==> src/rtl/strb_gen_mc.sv <==
// ---------------------------------------------------------------------------
// strb_gen_mc
//
// Multi-channel programmable strobe generator. Each of NCH channels is an
// independent IDLE/PHASE/RUN state machine. On launch, a channel captures its
// mode, period, phase and burst length. It waits out the phase delay and then
// emits single-cycle strobes spaced by the period. A channel runs until it is
// stopped (continuous mode) or until its strobe budget is used up (one-shot
// or burst mode). When the budget runs out it raises a one-cycle done pulse.
//
// Ports
//   clk        : clock, all logic on the rising edge
//   rst        : synchronous active-high reset
//   start      : [NCH]      per-channel launch request, honoured in IDLE only
//   stop       : [NCH]      per-channel abort, wins over start
//   mode       : [2*NCH]    0 continuous, 1 one-shot, 2 burst, 3 one-shot
//   period     : [CW*NCH]   strobe spacing in cycles (0 behaves as 1)
//   phase      : [CW*NCH]   delay before the first strobe
//   burst_len  : [BW*NCH]   strobe count in burst mode (0 behaves as 1)
//   strobe     : [NCH]      registered single-cycle strobe
//   busy       : [NCH]      registered, channel is in PHASE or RUN
//   done       : [NCH]      registered single-cycle natural-completion pulse
// ---------------------------------------------------------------------------
module strb_gen_mc #(
  parameter int NCH = 4,
  parameter int CW  = 16,
  parameter int BW  = 8
) (
  input  logic              clk,
  input  logic              rst,
  input  logic [NCH-1:0]    start,
  input  logic [NCH-1:0]    stop,
  input  logic [2*NCH-1:0]  mode,
  input  logic [CW*NCH-1:0] period,
  input  logic [CW*NCH-1:0] phase,
  input  logic [BW*NCH-1:0] burst_len,
  output logic [NCH-1:0]    strobe,
  output logic [NCH-1:0]    busy,
  output logic [NCH-1:0]    done
);

  typedef enum logic [1:0] {
    IDLE  = 2'd0,
    PHASE = 2'd1,
    RUN   = 2'd2
  } state_t;

  for (genvar i = 0; i < NCH; i++) begin : g_ch
    state_t          state, state_nx;
    logic [CW-1:0]   cnt, cnt_nx;
    logic [CW-1:0]   reload, reload_nx;
    logic [BW-1:0]   remain, remain_nx;
    logic            continuous, continuous_nx;
    logic            strobe_q, strobe_nx;
    logic            busy_q;
    logic            done_q, done_nx;

    logic [1:0]      cfg_mode;
    logic [CW-1:0]   cfg_period;
    logic [CW-1:0]   cfg_phase;
    logic [BW-1:0]   cfg_burst;

    assign cfg_mode   = mode[i*2 +: 2];
    assign cfg_period = period[i*CW +: CW];
    assign cfg_phase  = phase[i*CW +: CW];
    assign cfg_burst  = burst_len[i*BW +: BW];

    // A single down-counter serves both the phase delay and the period.
    // A strobe fires when it reads zero, so loading F gives the first strobe
    // F+1 edges after launch. Reloading P-1 then spaces strobes exactly P
    // apart. Both values fit in CW bits for every legal input, so the
    // counter never wraps.
    // 'remain' counts strobes still owed. Once it reaches zero in RUN, the
    // next edge retires the run with done, which gives the one-cycle gap
    // between the final strobe and done.
    always_comb begin
      state_nx      = state;
      cnt_nx        = cnt;
      reload_nx     = reload;
      remain_nx     = remain;
      continuous_nx = continuous;
      strobe_nx     = 1'b0;
      done_nx       = 1'b0;

      unique case (state)
        IDLE: begin
          if (start[i] && !stop[i]) begin
            state_nx      = PHASE;
            cnt_nx        = cfg_phase;
            reload_nx     = (cfg_period == '0) ? '0 : cfg_period - CW'(1);
            continuous_nx = (cfg_mode == 2'd0);
            if (cfg_mode == 2'd2)
              remain_nx = (cfg_burst == '0) ? BW'(1) : cfg_burst;
            else
              remain_nx = BW'(1);
          end
        end

        PHASE, RUN: begin
          if (stop[i]) begin
            state_nx = IDLE;
          end else if (state == RUN && !continuous && remain == '0) begin
            state_nx = IDLE;
            done_nx  = 1'b1;
          end else if (cnt == '0) begin
            strobe_nx = 1'b1;
            state_nx  = RUN;
            cnt_nx    = reload;
            if (!continuous)
              remain_nx = remain - BW'(1);
          end else begin
            cnt_nx = cnt - CW'(1);
          end
        end

        default: state_nx = IDLE;
      endcase
    end

    always_ff @(posedge clk) begin
      if (rst) begin
        state      <= IDLE;
        cnt        <= '0;
        reload     <= '0;
        remain     <= '0;
        continuous <= 1'b0;
        strobe_q   <= 1'b0;
        busy_q     <= 1'b0;
        done_q     <= 1'b0;
      end else begin
        state      <= state_nx;
        cnt        <= cnt_nx;
        reload     <= reload_nx;
        remain     <= remain_nx;
        continuous <= continuous_nx;
        strobe_q   <= strobe_nx;
        busy_q     <= (state_nx != IDLE);
        done_q     <= done_nx;
      end
    end

    assign strobe[i] = strobe_q;
    assign busy[i]   = busy_q;
    assign done[i]   = done_q;
  end

endmodule

==> config.mk <==
export PLATFORM = asap7
export DESIGN_NAME = strb_gen_mc
export DESIGN_NICKNAME = d
export VERILOG_FILES = /design/src/rtl/strb_gen_mc.sv
export SDC_FILE = /design/constraint.sdc
export NUM_CORES = 1
export LEC_CHECK = 0
export BUFFER_PORTS_ARGS = -buffer_cell BUFx2_ASAP7_75t_R
export CAP_MARGIN = 20
export CORE_MARGIN = 0.75
export CORE_UTILIZATION = 30
export CORNER = BC
export DETAILED_ROUTE_END_ITERATION = 6
export MAX_ROUTING_LAYER = M5
export PLACE_DENSITY_LB_ADDON = 0.25
export RECOVER_POWER = 50
export SLEW_MARGIN = 20
export SYNTH_ARGS = -nofsm -noshare
export SYNTH_HDL_FRONTEND = slang
export SYNTH_SLANG_ARGS = --single-unit
==> constraint.sdc <==
# times in ps, capacitances in fF
create_clock -name clk -period 264 [get_ports clk]
set_input_delay 0 -clock clk [delete_from_list [all_inputs] [get_ports clk]]
set_output_delay 0 -clock clk [all_outputs]
set_load 2 [all_outputs]
Word-level counts from Yosys, hierarchy flattened
Index checks and enable logic that the tools add are counted.

Bits of input ports: 178. Register bits after elaboration: 184.

Bitwise logic cells: 4. Muxes and demuxes: 84. Reduce and logical (&&, ||, !) cells: 76. Add/sub/neg operators: 12. Eq/ne operators: 32.

Operators by type and width (number): two-way mux 16 bit (20); two-way mux 8 bit (28); zero test 16 bit (8); one-hot mux 16 bit (2 select lines) (4); subtractor 16 x 1 -> 16 bit, second input constant (8); zero test 8 bit (8); one-hot mux 8 bit (2 select lines) (4); != test 2 bit, second input constant (20); two-way mux 2 bit (16); subtractor 8 x 1 -> 8 bit, second input constant (4); AND reduction 6 bit (4); == test 2 bit, second input constant (8); zero test 2 bit (8); one-hot mux 2 bit (2 select lines) (4); AND reduction 4 bit (4); nonzero test 2 bit (8); OR reduction 4 bit (4); logical AND 1 bit (12); OR reduction 3 bit (4); == test 2 x 1 -> 1 bit, second input constant (4); zero test 1 bit (8); two-way mux 1 bit (8); AND reduction 2 bit (4); OR reduction 2 bit (4); inverter 1 bit (4).

Longest topological paths before layout
Gate-level depths: netlist of run 1.

Depth in word-level cells: 7. Gate-level depth with buffers: 9. Depth with buffers taken out: 6.

Least setup slack after synthesis of run 1
OpenSTA, ideal clock, no wires.

Path type: reg-to-reg. Start point: register g_ch[3].cnt[1]. End point: register g_ch[3].cnt[3]. Cell stages (with the launch flop): 9. Setup time: 10.1 ps. Period minus slack after synthesis: 230.7 ps. Arrival time: 220.6 ps. Slack: 33.3 ps. Data required time: 253.9 ps. Cells stage by stage: DFFHQNx1 AND5x2 AND3x1 AND3x1 BUFx6f BUFx6f AOI211x1 AO21x1 OA211x2.

Cells in the longest elaborated chain, start to end: 5. Elaborated cells between the ends (all ways): 6. Those cells by class: 1 x add/sub; 4 x mux; 1 x reduce/logical.

RTL lines: start, declared (line 50) `logic [CW-1:0] cnt, cnt_nx;`; start signal, assigned (line 132) `cnt <= cnt_nx;`; subtractor 16 x 1 -> 16 bit or zero test 16 bit (tied branches) (line 112, 105); two-way mux 16 bit (*) (line 105) `end else if (cnt == '0) begin`; two-way mux 16 bit (*) (line 102) `end else if (state == RUN && !continuous && remain == '0) begin`; two-way mux 16 bit (*) (line 100) `if (stop[i]) begin`; one-hot mux 16 bit (2 select lines) (*) (line 85) `unique case (state)`.

Mark *: on every way between the ends. The rest lies on a longest branch, timed or not. The select of a mux whose other input is x is not followed. A chain may end at the register's enable or synchronous reset.

Worst setup path after layout of run 1
Start point: register g_ch[0].cnt[1]. End point: register g_ch[0].cnt[10].

Cells in the longest elaborated chain, start to end: 5. Elaborated cells between the ends (all ways): 6. Those cells by class: 1 x add/sub; 4 x mux; 1 x reduce/logical.

RTL lines (line): start, declared (50); start signal, assigned (132); subtractor 16 x 1 -> 16 bit or zero test 16 bit (tied branches) (112, 105); two-way mux 16 bit (*) (105); two-way mux 16 bit (*) (102); two-way mux 16 bit (*) (100); one-hot mux 16 bit (2 select lines) (*) (85).

Marked as above.

==> flow_summary_export.csv, run 1 <==
group,metric,value,unit
global_route,grt_overflow,0,
floorplan,area_of_the_die,640,sq um
synthesis,synth_area,170,sq um
sta,report.final.hold_viol_count,0,
drt,wl_m4,264,microns
power,max-vdd-ir-drop,0.00567,V
sta,grt_setup_unrepaired,"false",
sta,totalNegativeSetupSlack,0,ps
place,gp_congestion,0.599,
setup_path,critPathMaxFanout,8,
power,pwr-share-comb,31.7,%
clocking,cts.path.max_buffers,2,
drt,route.detailed.vias_per_inst,6.66,
worst_hold_path,launch_point_of_the_worst_hold_path,"period[38]",
clocking,clkSinkCount,184,
clocking,clock_tree.root_cell,"BUFx8_ASAP7_75t_R",
sta,worst_slew_margin_rel,64.9,%
global_route,grt_start_max_net_pins,40,
setup_path,worst_flop_to_flop_path_endpoint,"g_ch[0].cnt[10]",
job,drv.max_cap_violation_count,0,
synthesis,yosys.cell_types.count,38,
power,power_leakage,157,nW
global_route,grt_pass1_vias,13800,
drt,first_pass_iters,4,
status,outcome,"completed",
synthesis,post_synth_main_area_contributors,"DFFHQNx1_ASAP7_75t_R 32%, AO21x1_ASAP7_75t_R 5.4%, OA211x2_ASAP7_75t_R 5.1%",
drt,route.m3.wl,2170,microns
sta,post_route_clock_period_utilization,98.0,%
drt,antenna_violating_nets_post_route,0,
floorplan,i_o_pin_total,190,
power,share_seq_of_total_power,34.4,%
setup_path,critPathSlowestCell,"AND5x1_ASAP7_75t_R",
setup_path,cp_top_family,"simple AND/OR/NAND/NOR gates",
drt,route.final.wire_length,4410,microns
synthesis,ys_dominant_reg_cell,"DFFHQNx1_ASAP7_75t_R",
setup_path,cp_cell_sequence,"AND5x1 > AND5x1 > AND2x2 > XNOR2x2 > AO22x1 > BUFx2 > OA211x2 > BUFx2",
global_route,gr-usage-all-layers,10.4,%
setup_path,worst_setup_path_end_kind,"flip-flop",
floorplan,die_h,25.3,microns
power,total_power,3.56,mW
synthesis,async_reset_ff_share,0,%
sta,setup_viol_count_final,0,
drt,detail_route.iter0.violations,254,
power,cellPowerDensity,14800,nW/um^2
drt,m2Wirelength,1850,microns
setup_path,critical_path_class,"reg2reg",
setup_path,r2r_setup_slack,5,ps
setup_path,crit_required,323,ps
worst_hold_path,min_path_cells,7,
clocking,clock_buffer_count_from_cts,17,
sta,worst_pin_slew,112,ps
power,switching_share,29.2,%
place,dp_cells,1657,
cells_and_area,multiInputGateArea,104,sq um
sta,achievable-frequency,3860,MHz
synthesis,sequential_fraction_of_the_synthesis_area,31.6,%
place,place_hpwl,3020,microns
power,netSwitchingPower,1.04,mW
synthesis,synth.avg_cell_area,0.127,sq um
floorplan,core_area,558,sq um
synthesis,postSynthCellCount,1337,
clocking,insertion_delay,74,ps
synthesis,synth-seq-cells,184,
cells_and_area,layout.area.seq,53.7,sq um
synthesis,synth_largest_type_area_fraction,31.6,%
setup_path,r2r-start,"g_ch[0].cnt[1]",
cells_and_area,final_cell_count_no_fill,2343,
setup_path,timing.reg2reg.worst_path_depth,8,
cells_and_area,layout.cells.most_common,"BUFx2_ASAP7_75t_R",
clocking,postCtsSetupRepairBufs,0,
worst_hold_path,hold_end,"g_ch[2].reload[7]",
floorplan,std_cell_rows,87,
clocking,clkTransAtPathRegs,11,ps
floorplan,initial_utilization,30.4,%
floorplan,die_x,25.3,microns
drt,post-route-drc-count,0,
global_route,grt_pass1_wl,6690,microns
cells_and_area,syn_to_final_growth,41.6,%
setup_path,cp.arrival,318,ps
place,placement.io_buffers,189,
cells_and_area,antenna_cells,0,
cells_and_area,post_route_cells_drive_above_1_share,56.5,%
sta,clock_skew,19.9,ps
synthesis,synth_fp_nets,1515,
synthesis,yosys_warnings,1,
setup_path,crit_buf_inv,2,
setup_path,worstSetupStartpointType,"flip-flop",
setup_path,critPathMaxStageDelay,51,ps
power,power.share.clock,33.9,%
sta,drv_slew,0,
cells_and_area,fillCellCount,2726,
cells_and_area,final_cell_mix,"857 x BUFx2_ASAP7_75t_R, 182 x DFFHQNx1_ASAP7_75t_R, 104 x INVx1_ASAP7_75t_R, 104 x AO21x1_ASAP7_75t_R, 84 x NAND2x1_ASAP7_75t_R",
drt,route.detailed.wl_per_inst,1.88,microns
cells_and_area,final_nets,2334,
power,p_int,2.52,mW
clocking,cts_tree,"built",
drt,routed_vias,15600,
synthesis,cell_taking_the_most_area_after_synthesis,"DFFHQNx1_ASAP7_75t_R",
clocking,cts_htree_levels,4,
sta,layout_min_cycle_time,259,ps
worst_hold_path,hold_path.class,"in2reg",
[sequential cells by signal, summed over array words and instances, names as in the netlist]
name / cells
g_ch.state: 8
g_ch.strobe_q: 4
g_ch.done_q: 4
g_ch.continuous: 4
g_ch.reload: 64
g_ch.busy_q: 4
g_ch.remain: 32
g_ch.cnt: 64
[cell families (layout without fill, tap and decap cells)]
kind of cell / after synthesis / after routing / synth area share [%]
XOR/XNOR: 79 / 79 / 7.46
buffers and inverters: 195 / 1027 / 6.99
AND/OR/NAND/NOR: 440 / 440 / 24.2
AO/OA/AOI/OAI: 439 / 439 / 29.8
flip-flops: 184 / 184 / 31.6
[metrics by stage]
| stage | instance area (sq um) | hold WS [ps] | util (%) | setup slack, ps |
|---|---|---|---|---|
| floorplan | 170 | -4.44 | - | 33.3 |
| global placement | 186 | 13.5 | 33.3 | 22.5 |
| detailed placement | 186 | 14.3 | 33.3 | 20.5 |
| CTS | 218 | -35.1 | 39.1 | 3.84 |
| global route | 241 | -0.325 | 43.1 | 0.394 |
| finish | 241 | 2.01 | 43.1 | 5.24 |
[what timing repair did]
| action | in CTS | in global routing |
|---|---|---|
| hold buffers | 341 | 313 |
| resized for setup | 0 | 2 |
| endpoints found under the hold margin | 181 | 127 |
| endpoints found under the setup margin | 0 | 2 |
[worst max path at each step]
stage	startpoint	endpoint	slack (ps)	cells past startpoint
2_1_floorplan	g_ch[3].cnt[1]	g_ch[3].cnt[3]	33	8
3_3_place_gp	g_ch[3].cnt[3]	g_ch[3].cnt[1]	22	7
3_5_place_dp	g_ch[3].cnt[3]	g_ch[3].cnt[7]	21	7
4_1_cts	g_ch[3].cnt[3]	g_ch[3].cnt[15]	4	9
5_1_grt	g_ch[0].cnt[1]	g_ch[0].remain[1]	0.4	8
6_report	g_ch[0].cnt[1]	g_ch[0].cnt[10]	5	8
[synth_stat cells (3+ instances only)]
cell type / n
OA211x2_ASAP7_75t_R: 74
OR4x1_ASAP7_75t_R: 26
AOI211x1_ASAP7_75t_R: 14
AND5x2_ASAP7_75t_R: 3
AOI21x1_ASAP7_75t_R: 71
NOR2x1_ASAP7_75t_R: 44
AO21x1_ASAP7_75t_R: 104
AND3x1_ASAP7_75t_R: 61
OR5x1_ASAP7_75t_R: 7
NAND2x1_ASAP7_75t_R: 84
OR3x1_ASAP7_75t_R: 44
INVx1_ASAP7_75t_R: 105
AND5x1_ASAP7_75t_R: 8
XNOR2x2_ASAP7_75t_R: 33
AOI22x1_ASAP7_75t_R: 7
XOR2x2_ASAP7_75t_R: 46
AO221x1_ASAP7_75t_R: 18
OAI22x1_ASAP7_75t_R: 35
AO22x1_ASAP7_75t_R: 6
BUFx3_ASAP7_75t_R: 7
DFFHQNx1_ASAP7_75t_R: 184
AO32x1_ASAP7_75t_R: 35
NOR3x1_ASAP7_75t_R: 3
BUFx6f_ASAP7_75t_R: 8
OA21x2_ASAP7_75t_R: 30
AND2x2_ASAP7_75t_R: 61
BUFx2_ASAP7_75t_R: 74
AND4x1_ASAP7_75t_R: 44
OR2x2_ASAP7_75t_R: 47
OAI21x1_ASAP7_75t_R: 41
[power by group through the flow]
stage                     sequential (mW)  clock (mW)  combinational (mW)
after floorplan                      1.24           0               0.751
after global placement               1.25           0               0.896
after detailed placement             1.25           0               0.898
after CTS                            1.22        1.23                1.02
after global routing                 1.23        1.26                1.18
final                                1.22        1.21                1.13
[metal layers]
layer | vias up | share of wire (%) | track usage (%)
M7 | - | 0 | -
M6 | 0 | 0 | -
M5 | 0 | 2.9 | 2.35
M4 | 151 | 6.0 | 2.21
M3 | 656 | 49 | 15.7
M2 | 8331 | 42 | 18.5
M1 | 6465 | - | -
[cell type report]
| type | instances | area share [%] |
|---|---|---|
| multi-input cells | 958 | 43.3 |
| repair buffers | 890 | 27.3 |
| flip-flops and latches | 184 | 22.3 |
| clock buffers | 25 | 2.77 |
| well taps | 174 | 2.11 |
| inverters | 105 | 1.92 |
| clock inverters | 7 | 0.273 |
[tightest hold or removal path, delay by kind of cell]
| kind | cells | cell delay (ps) |
|---|---|---|
| AO/OA/AOI/OAI | 1 | 5 |
| XOR/XNOR | 1 | 16 |
| buffers and inverters | 4 | 48 |
| AND/OR/NAND/NOR | 1 | 15 |
Power figures use the tool's default switching activity.
==> inputs of run 2 (changes only) <==
CORE_UTILIZATION = 32   (was 30)
SLEW_MARGIN = 10   (was 20)
==> run 2 against run 1 <==
Compared with the run above:
- the flow now finishes with violations (negative hold slack)
- clock power grew 3%
- non-clock buffer count shrank 9
- largest power group is now the clock network
- flip-flop and latch count is the same
- highest routed layer unchanged
- fmax grew 0.54%
- sequential share of layout area grew 0.051 points
- critical path depth grew 2
- combinational power is essentially flat
- routed wire length shrank 0.66%
- worst hold slack lost 2.4 ps
- cell count shrank 0.64%
==> flow_summary_export.csv, run 2 (same netlist as run 1, synthesis figures left out) <==
group,metric,value,unit
cells_and_area,final_cell_mix,"844 x BUFx2_ASAP7_75t_R, 183 x DFFHQNx1_ASAP7_75t_R, 104 x INVx1_ASAP7_75t_R, 104 x AO21x1_ASAP7_75t_R, 84 x NAND2x1_ASAP7_75t_R",
cells_and_area,post_route_cells_drive_above_1_share,56.2,%
setup_path,worstSetupStartpointType,"flip-flop",
place,place_hpwl,2930,microns
power,power_leakage,157,nW
drt,route.detailed.wl_per_inst,1.88,microns
sta,setup_viol_count_final,0,
sta,post-route-worst-setup-slack,6.63,ps
place,placement.setup.worst_slack,26.2,ps
clocking,cts_tree,"built",
setup_path,critPathMaxStageDelay,45,ps
drt,wl_m4,263,microns
cells_and_area,design_area,240,sq um
drt,route.final.wire_length,4380,microns
sta,clock_skew,5.65,ps
sta,post_route_clock_period_utilization,97.5,%
sta,worst_slew_margin_rel,61.5,%
setup_path,worst_flop_to_flop_path_endpoint,"g_ch[3].cnt[14]",
worst_hold_path,launch_point_of_the_worst_hold_path,"rst",
floorplan,die_x,24.5,microns
worst_hold_path,min_path_cells,5,
setup_path,cp_cell_sequence,"AND5x2 > AND3x1 > AND3x1 > BUFx2 > AOI22x1 > BUFx2 > AO21x1 > BUFx2 > AOI21x1 > BUFx2",
power,switching_share,28.5,%
place,dpl_cell_area,186,sq um
sta,totalNegativeSetupSlack,0,ps
clocking,insertion_delay,63,ps
power,cellPowerDensity,15000,nW/um^2
drt,m2Wirelength,1830,microns
setup_path,path_common_cell,"BUFx2_ASAP7_75t_R",
floorplan,std_cell_rows,85,
power,max-vdd-ir-drop,0.00497,V
worst_hold_path,hold_path.class,"in2reg",
power,share_seq_of_total_power,34.0,%
drt,detail_route.iter0.violations,286,
setup_path,cp.arrival,308,ps
setup_path,r2r-start,"g_ch[3].cnt[4]",
power,power.share.clock,34.6,%
power,netSwitchingPower,1.03,mW
power,p_int,2.57,mW
setup_path,critPathSlowestCell,"DFFHQNx1_ASAP7_75t_R",
status,outcome,"finished, violations left",
clocking,cts_htree_levels,4,
global_route,grt_pass1_vias,13600,
drt,antenna_violating_nets_post_route,0,
floorplan,i_o_pin_total,190,
clocking,clkSinkCount,184,
clocking,cts.path.max_buffers,2,
cells_and_area,final_nets,2325,
setup_path,crit_required,315,ps
floorplan,die_h,24.5,microns
clocking,clock_tree.root_cell,"BUFx8_ASAP7_75t_R",
clocking,clock_buffer_count_from_cts,17,
floorplan,initial_utilization,32.2,%
sta,grt_setup_unrepaired,"false",
cells_and_area,largestRegisters,"g_ch.cnt: 64 flops, g_ch.reload: 64 flops, g_ch.remain: 32 flops",
sta,layout_min_cycle_time,257,ps
global_route,gr-usage-all-layers,10.8,%
setup_path,worst_setup_path_end_kind,"flip-flop",
setup_path,critical_path_class,"reg2reg",
worst_hold_path,hold_end,"g_ch[2].reload[5]",
cells_and_area,antenna_cells,0,
drt,first_pass_iters,4,
place,placement.io_buffers,189,
power,pwr-share-comb,31.4,%
cells_and_area,layout.cells.most_common,"BUFx2_ASAP7_75t_R",
sta,achievable-frequency,3890,MHz
global_route,grt_overflow,0,
status,violations_in_the_final_reports,"negative hold slack",
drt,routed_vias,15700,
floorplan,area_of_the_die,602,sq um
sta,worst_pin_slew,123,ps
sta,timing.hold.ws,-0.407,ps
setup_path,critPathMaxFanout,10,
drt,post-route-drc-count,0,
job,drv.max_cap_violation_count,0,
power,total_power,3.60,mW
floorplan,core_area,528,sq um
clocking,clkTransAtPathRegs,11,ps
place,gp_congestion,0.602,
drt,route.detailed.vias_per_inst,6.74,
drt,route.m3.wl,2140,microns
sta,report.final.hold_viol_count,1,
cells_and_area,syn_to_final_growth,41.2,%
setup_path,r2r_setup_slack,7,ps
setup_path,timing.reg2reg.worst_path_depth,10,
global_route,grt_pass1_wl,6610,microns
sta,drv_slew,0,
global_route,grt_start_max_net_pins,50,
run 2: cell type report:
type	count	area (sq um)
Clock buffer	27	7.30
Timing Repair Buffer	881	65.0
Inverter	105	4.61
Tap cell	170	4.96
Multi-Input combinational cell	958	104
Sequential cell	184	53.7
Fill cell	2643	288
Clock inverter	3	0.248
run 2: power groups by stage:
| stage | sequential, mW | clock, mW | combinational, mW |
|---|---|---|---|
| after floorplan | 1.24 | 0 | 0.751 |
| after global placement | 1.25 | 0 | 0.904 |
| after detailed placement | 1.25 | 0 | 0.905 |
| after CTS | 1.22 | 1.26 | 1.02 |
| after global routing | 1.22 | 1.30 | 1.18 |
| final | 1.22 | 1.25 | 1.13 |
run 2: critical path, delay by kind of cell (launching register included):
kind	cells	cell delay, ps
flip-flops	1	45
AND/OR/NAND/NOR	3	92
buffers and inverters	4	71
AO/OA/AOI/OAI	3	34
run 2: what timing repair did:
item	in CTS	in global routing
setup endpoints to repair	0	2
hold endpoints to repair	181	130
hold buffers	339	303
setup buffers	0	1
resized for setup	0	1
run 2: worst max-delay path by stage:
stage                       to         startpoint
2_1_floorplan   g_ch[3].cnt[3]     g_ch[3].cnt[1]
3_3_place_gp    g_ch[2].cnt[4]  g_ch[2].remain[0]
3_5_place_dp    g_ch[2].cnt[4]  g_ch[2].remain[0]
4_1_cts        g_ch[3].cnt[11]     g_ch[3].cnt[3]
5_1_grt         g_ch[2].cnt[4]  g_ch[2].remain[0]
6_report       g_ch[3].cnt[14]     g_ch[3].cnt[4]
run 2: routing by layer:
layer  global-route usage [%]  share of wire, %  up-vias
M1                          -                 -     6445
M2                       19.7                42     8362
M3                       16.2                49      733
M4                       2.23               6.0      161
M5                       2.52               3.4        0
M6                          -                 0        0
M7                          -                 0        -
run 2: per-stage QoR:
step,instances,utilization [%]
floorplan,1337,-
global placement,1655,35.2
detailed placement,1655,35.2
CTS,2024,41.3
global route,2328,45.4
finish,2328,45.4
==> inputs of run 3 (changes only) <==
clock period = 280 ps   (was 264 ps; I/O delays follow)
==> run 3 against run 2 <==
Compared with the run above:
- the flow now finishes without violations
- critical path depth unchanged
- flip-flop and latch count unchanged
- fmax down 3.0%
- clock skew up 0.47 ps
- clock-buffer cell count unchanged
- non-clock buffer count down 17
- clock power down 4%
- combinational power down 7%
- worst hold slack better by 3.9 ps
- core utilization down 0.22 points
- setup slack better by 8.1 ps
- die area unchanged
- largest cell class unchanged
==> flow_summary_export.csv, run 3 (same netlist as run 1, synthesis figures left out) <==
group,metric,value,unit
setup_path,cp.arrival,317,ps
power,power.share.clock,35.3,%
drt,route.final.wire_length,4400,microns
power,pwr-share-comb,30.8,%
sta,totalNegativeSetupSlack,0,ps
cells_and_area,multiInputGateArea,104,sq um
sta,report.final.hold_viol_count,0,
sta,timing.hold.ws,3.49,ps
worst_hold_path,hold_end,"g_ch[2].cnt[9]",
power,cellPowerDensity,14300,nW/um^2
floorplan,i_o_pin_total,190,
power,p_int,2.43,mW
clocking,cts_tree,"built",
drt,first_pass_iters,4,
drt,detail_route.iter0.violations,306,
power,power_leakage,155,nW
drt,route.detailed.wl_per_inst,1.90,microns
power,max-vdd-ir-drop,0.00520,V
floorplan,std_cell_rows,85,
setup_path,crit_buf_inv,4,
global_route,grt_pass1_wl,6560,microns
global_route,gr-usage-all-layers,10.8,%
place,place_hpwl,2900,microns
cells_and_area,antenna_cells,0,
setup_path,critical_path_class,"reg2reg",
sta,setup_viol_count_final,0,
place,gp_congestion,0.599,
setup_path,critPathMaxFanout,10,
setup_path,startpoint,"g_ch[3].cnt[1]",
setup_path,cp_top_family,"simple AND/OR/NAND/NOR gates",
cells_and_area,post_route_cells_drive_above_1_share,55.8,%
worst_hold_path,launch_point_of_the_worst_hold_path,"phase[41]",
power,switching_share,28.8,%
clocking,clkTransAtPathRegs,12,ps
global_route,grt_overflow,0,
clocking,clkSinkCount,184,
sta,post-route-worst-setup-slack,14.8,ps
power,netSwitchingPower,0.982,mW
floorplan,die_h,24.5,microns
cells_and_area,final_cell_mix,"843 x BUFx2_ASAP7_75t_R, 184 x DFFHQNx1_ASAP7_75t_R, 104 x INVx1_ASAP7_75t_R, 104 x AO21x1_ASAP7_75t_R, 84 x NAND2x1_ASAP7_75t_R",
cells_and_area,final_nets,2308,
cells_and_area,design_area,239,sq um
drt,post-route-drc-count,0,
place,dp_cells,1642,
sta,worst_pin_slew,133,ps
sta,post_route_clock_period_utilization,94.7,%
setup_path,worstSetupStartpointType,"flip-flop",
drt,antenna_violating_nets_post_route,0,
clocking,insertion_delay,62,ps
cells_and_area,fillCellCount,2620,
job,drv.max_cap_violation_count,0,
sta,worst_slew_margin_rel,58.5,%
worst_hold_path,min_path_cells,7,
global_route,grt_start_max_net_pins,45,
clocking,clock_tree.root_cell,"BUFx8_ASAP7_75t_R",
clocking,clock_buffer_count_from_cts,17,
sta,layout_min_cycle_time,265,ps
cells_and_area,layout.area.seq,53.7,sq um
cells_and_area,layout.cells.most_common,"BUFx2_ASAP7_75t_R",
floorplan,initial_utilization,32.2,%
setup_path,path_common_cell,"BUFx2_ASAP7_75t_R",
floorplan,area_of_the_die,602,sq um
global_route,grt_pass1_vias,13700,
setup_path,timing.reg2reg.worst_path_depth,10,
floorplan,core_area,528,sq um
floorplan,die_x,24.5,microns
setup_path,r2r_setup_slack,15,ps
setup_path,critPathSlowestCell,"DFFHQNx1_ASAP7_75t_R",
cells_and_area,largestRegisters,"g_ch.cnt: 64 flops, g_ch.reload: 64 flops, g_ch.remain: 32 flops",
place,dpl_cell_area,185,sq um
sta,grt_setup_unrepaired,"false",
drt,route.detailed.vias_per_inst,6.80,
cells_and_area,final_cell_count_no_fill,2313,
setup_path,r2r-start,"g_ch[3].cnt[1]",
place,placement.setup.worst_slack,35.2,ps
place,placement.io_buffers,189,
sta,clock_skew,6.12,ps
setup_path,crit_required,332,ps
status,outcome,"completed",
clocking,cts.path.max_buffers,2,
setup_path,worst_flop_to_flop_path_endpoint,"g_ch[3].cnt[13]",
setup_path,critPathMaxStageDelay,52,ps
setup_path,cp_cell_sequence,"AND5x2 > AND3x1 > AND3x1 > BUFx2 > AOI22x1 > BUFx2 > AO21x1 > BUFx2 > AOI21x1 > BUFx2",
power,share_seq_of_total_power,33.9,%
sta,achievable-frequency,3770,MHz
clocking,cts_htree_levels,4,
cells_and_area,syn_to_final_growth,40.5,%
setup_path,worst_setup_path_end_kind,"flip-flop",
worst_hold_path,hold_path.class,"in2reg",
sta,drv_slew,0,
drt,routed_vias,15700,
## run 3: worst max-delay path by stage
stage	to	slack (ps)	depth (start not counted)
CTS	g_ch[1].cnt[1]	19	8
global placement	g_ch[2].cnt[8]	36	6
floorplan	g_ch[3].cnt[3]	49	8
finish	g_ch[3].cnt[13]	15	10
global route	g_ch[1].cnt[1]	7	8
detailed placement	g_ch[2].cnt[8]	35	6
## run 3: repair_timing
action,CTS,global route
hold buffers,339,300
resized for setup,0,0
endpoints found under the hold margin,181,117
setup buffers,0,0
## run 3: layout make-up
class                           instances  area share (%)
Inverter                              105            1.93
Clock inverter                          5           0.214
Sequential cell                       184            22.5
Clock buffer                           27            3.07
Tap cell                              170            2.08
Timing Repair Buffer                  864            26.6
Multi-Input combinational cell        958            43.6
## run 3: stage by stage
stage	power (mW)	utilization (%)
finish	3.41	45.2
global route	3.51	45.2
CTS	3.32	41.2
detailed placement	2.02	35.0
global placement	2.02	35.0
floorplan	1.88	-
## run 3: routing by layer
metal / share of wire [%] / wire length [microns] / GRT usage [%] / up-vias
M1: - / - / - / 6413
M2: 41 / 1810 / 19.3 / 8457
M3: 49 / 2180 / 16.3 / 701
M4: 6.1 / 269 / 2.34 / 167
M5: 3.3 / 146 / 2.36 / 0
M6: 0 / 0 / - / 0
M7: 0 / 0 / - / -
## run 3: power groups by stage
stage,Clock [mW],Sequential [mW],Combinational [mW]
6_report,1.20,1.16,1.05
5_1_grt,1.25,1.16,1.09
4_1_cts,1.22,1.16,0.946
3_5_place_dp,0,1.18,0.837
3_3_place_gp,0,1.18,0.836
2_1_floorplan,0,1.17,0.708
## run 3: tightest hold or removal path, stage by stage
cell,delay (ps)
BUFx2_ASAP7_75t_R,10
BUFx2_ASAP7_75t_R,13
INVx1_ASAP7_75t_R,5
AO32x1_ASAP7_75t_R,16
AOI21x1_ASAP7_75t_R,7
AO21x1_ASAP7_75t_R,12
AND2x2_ASAP7_75t_R,13
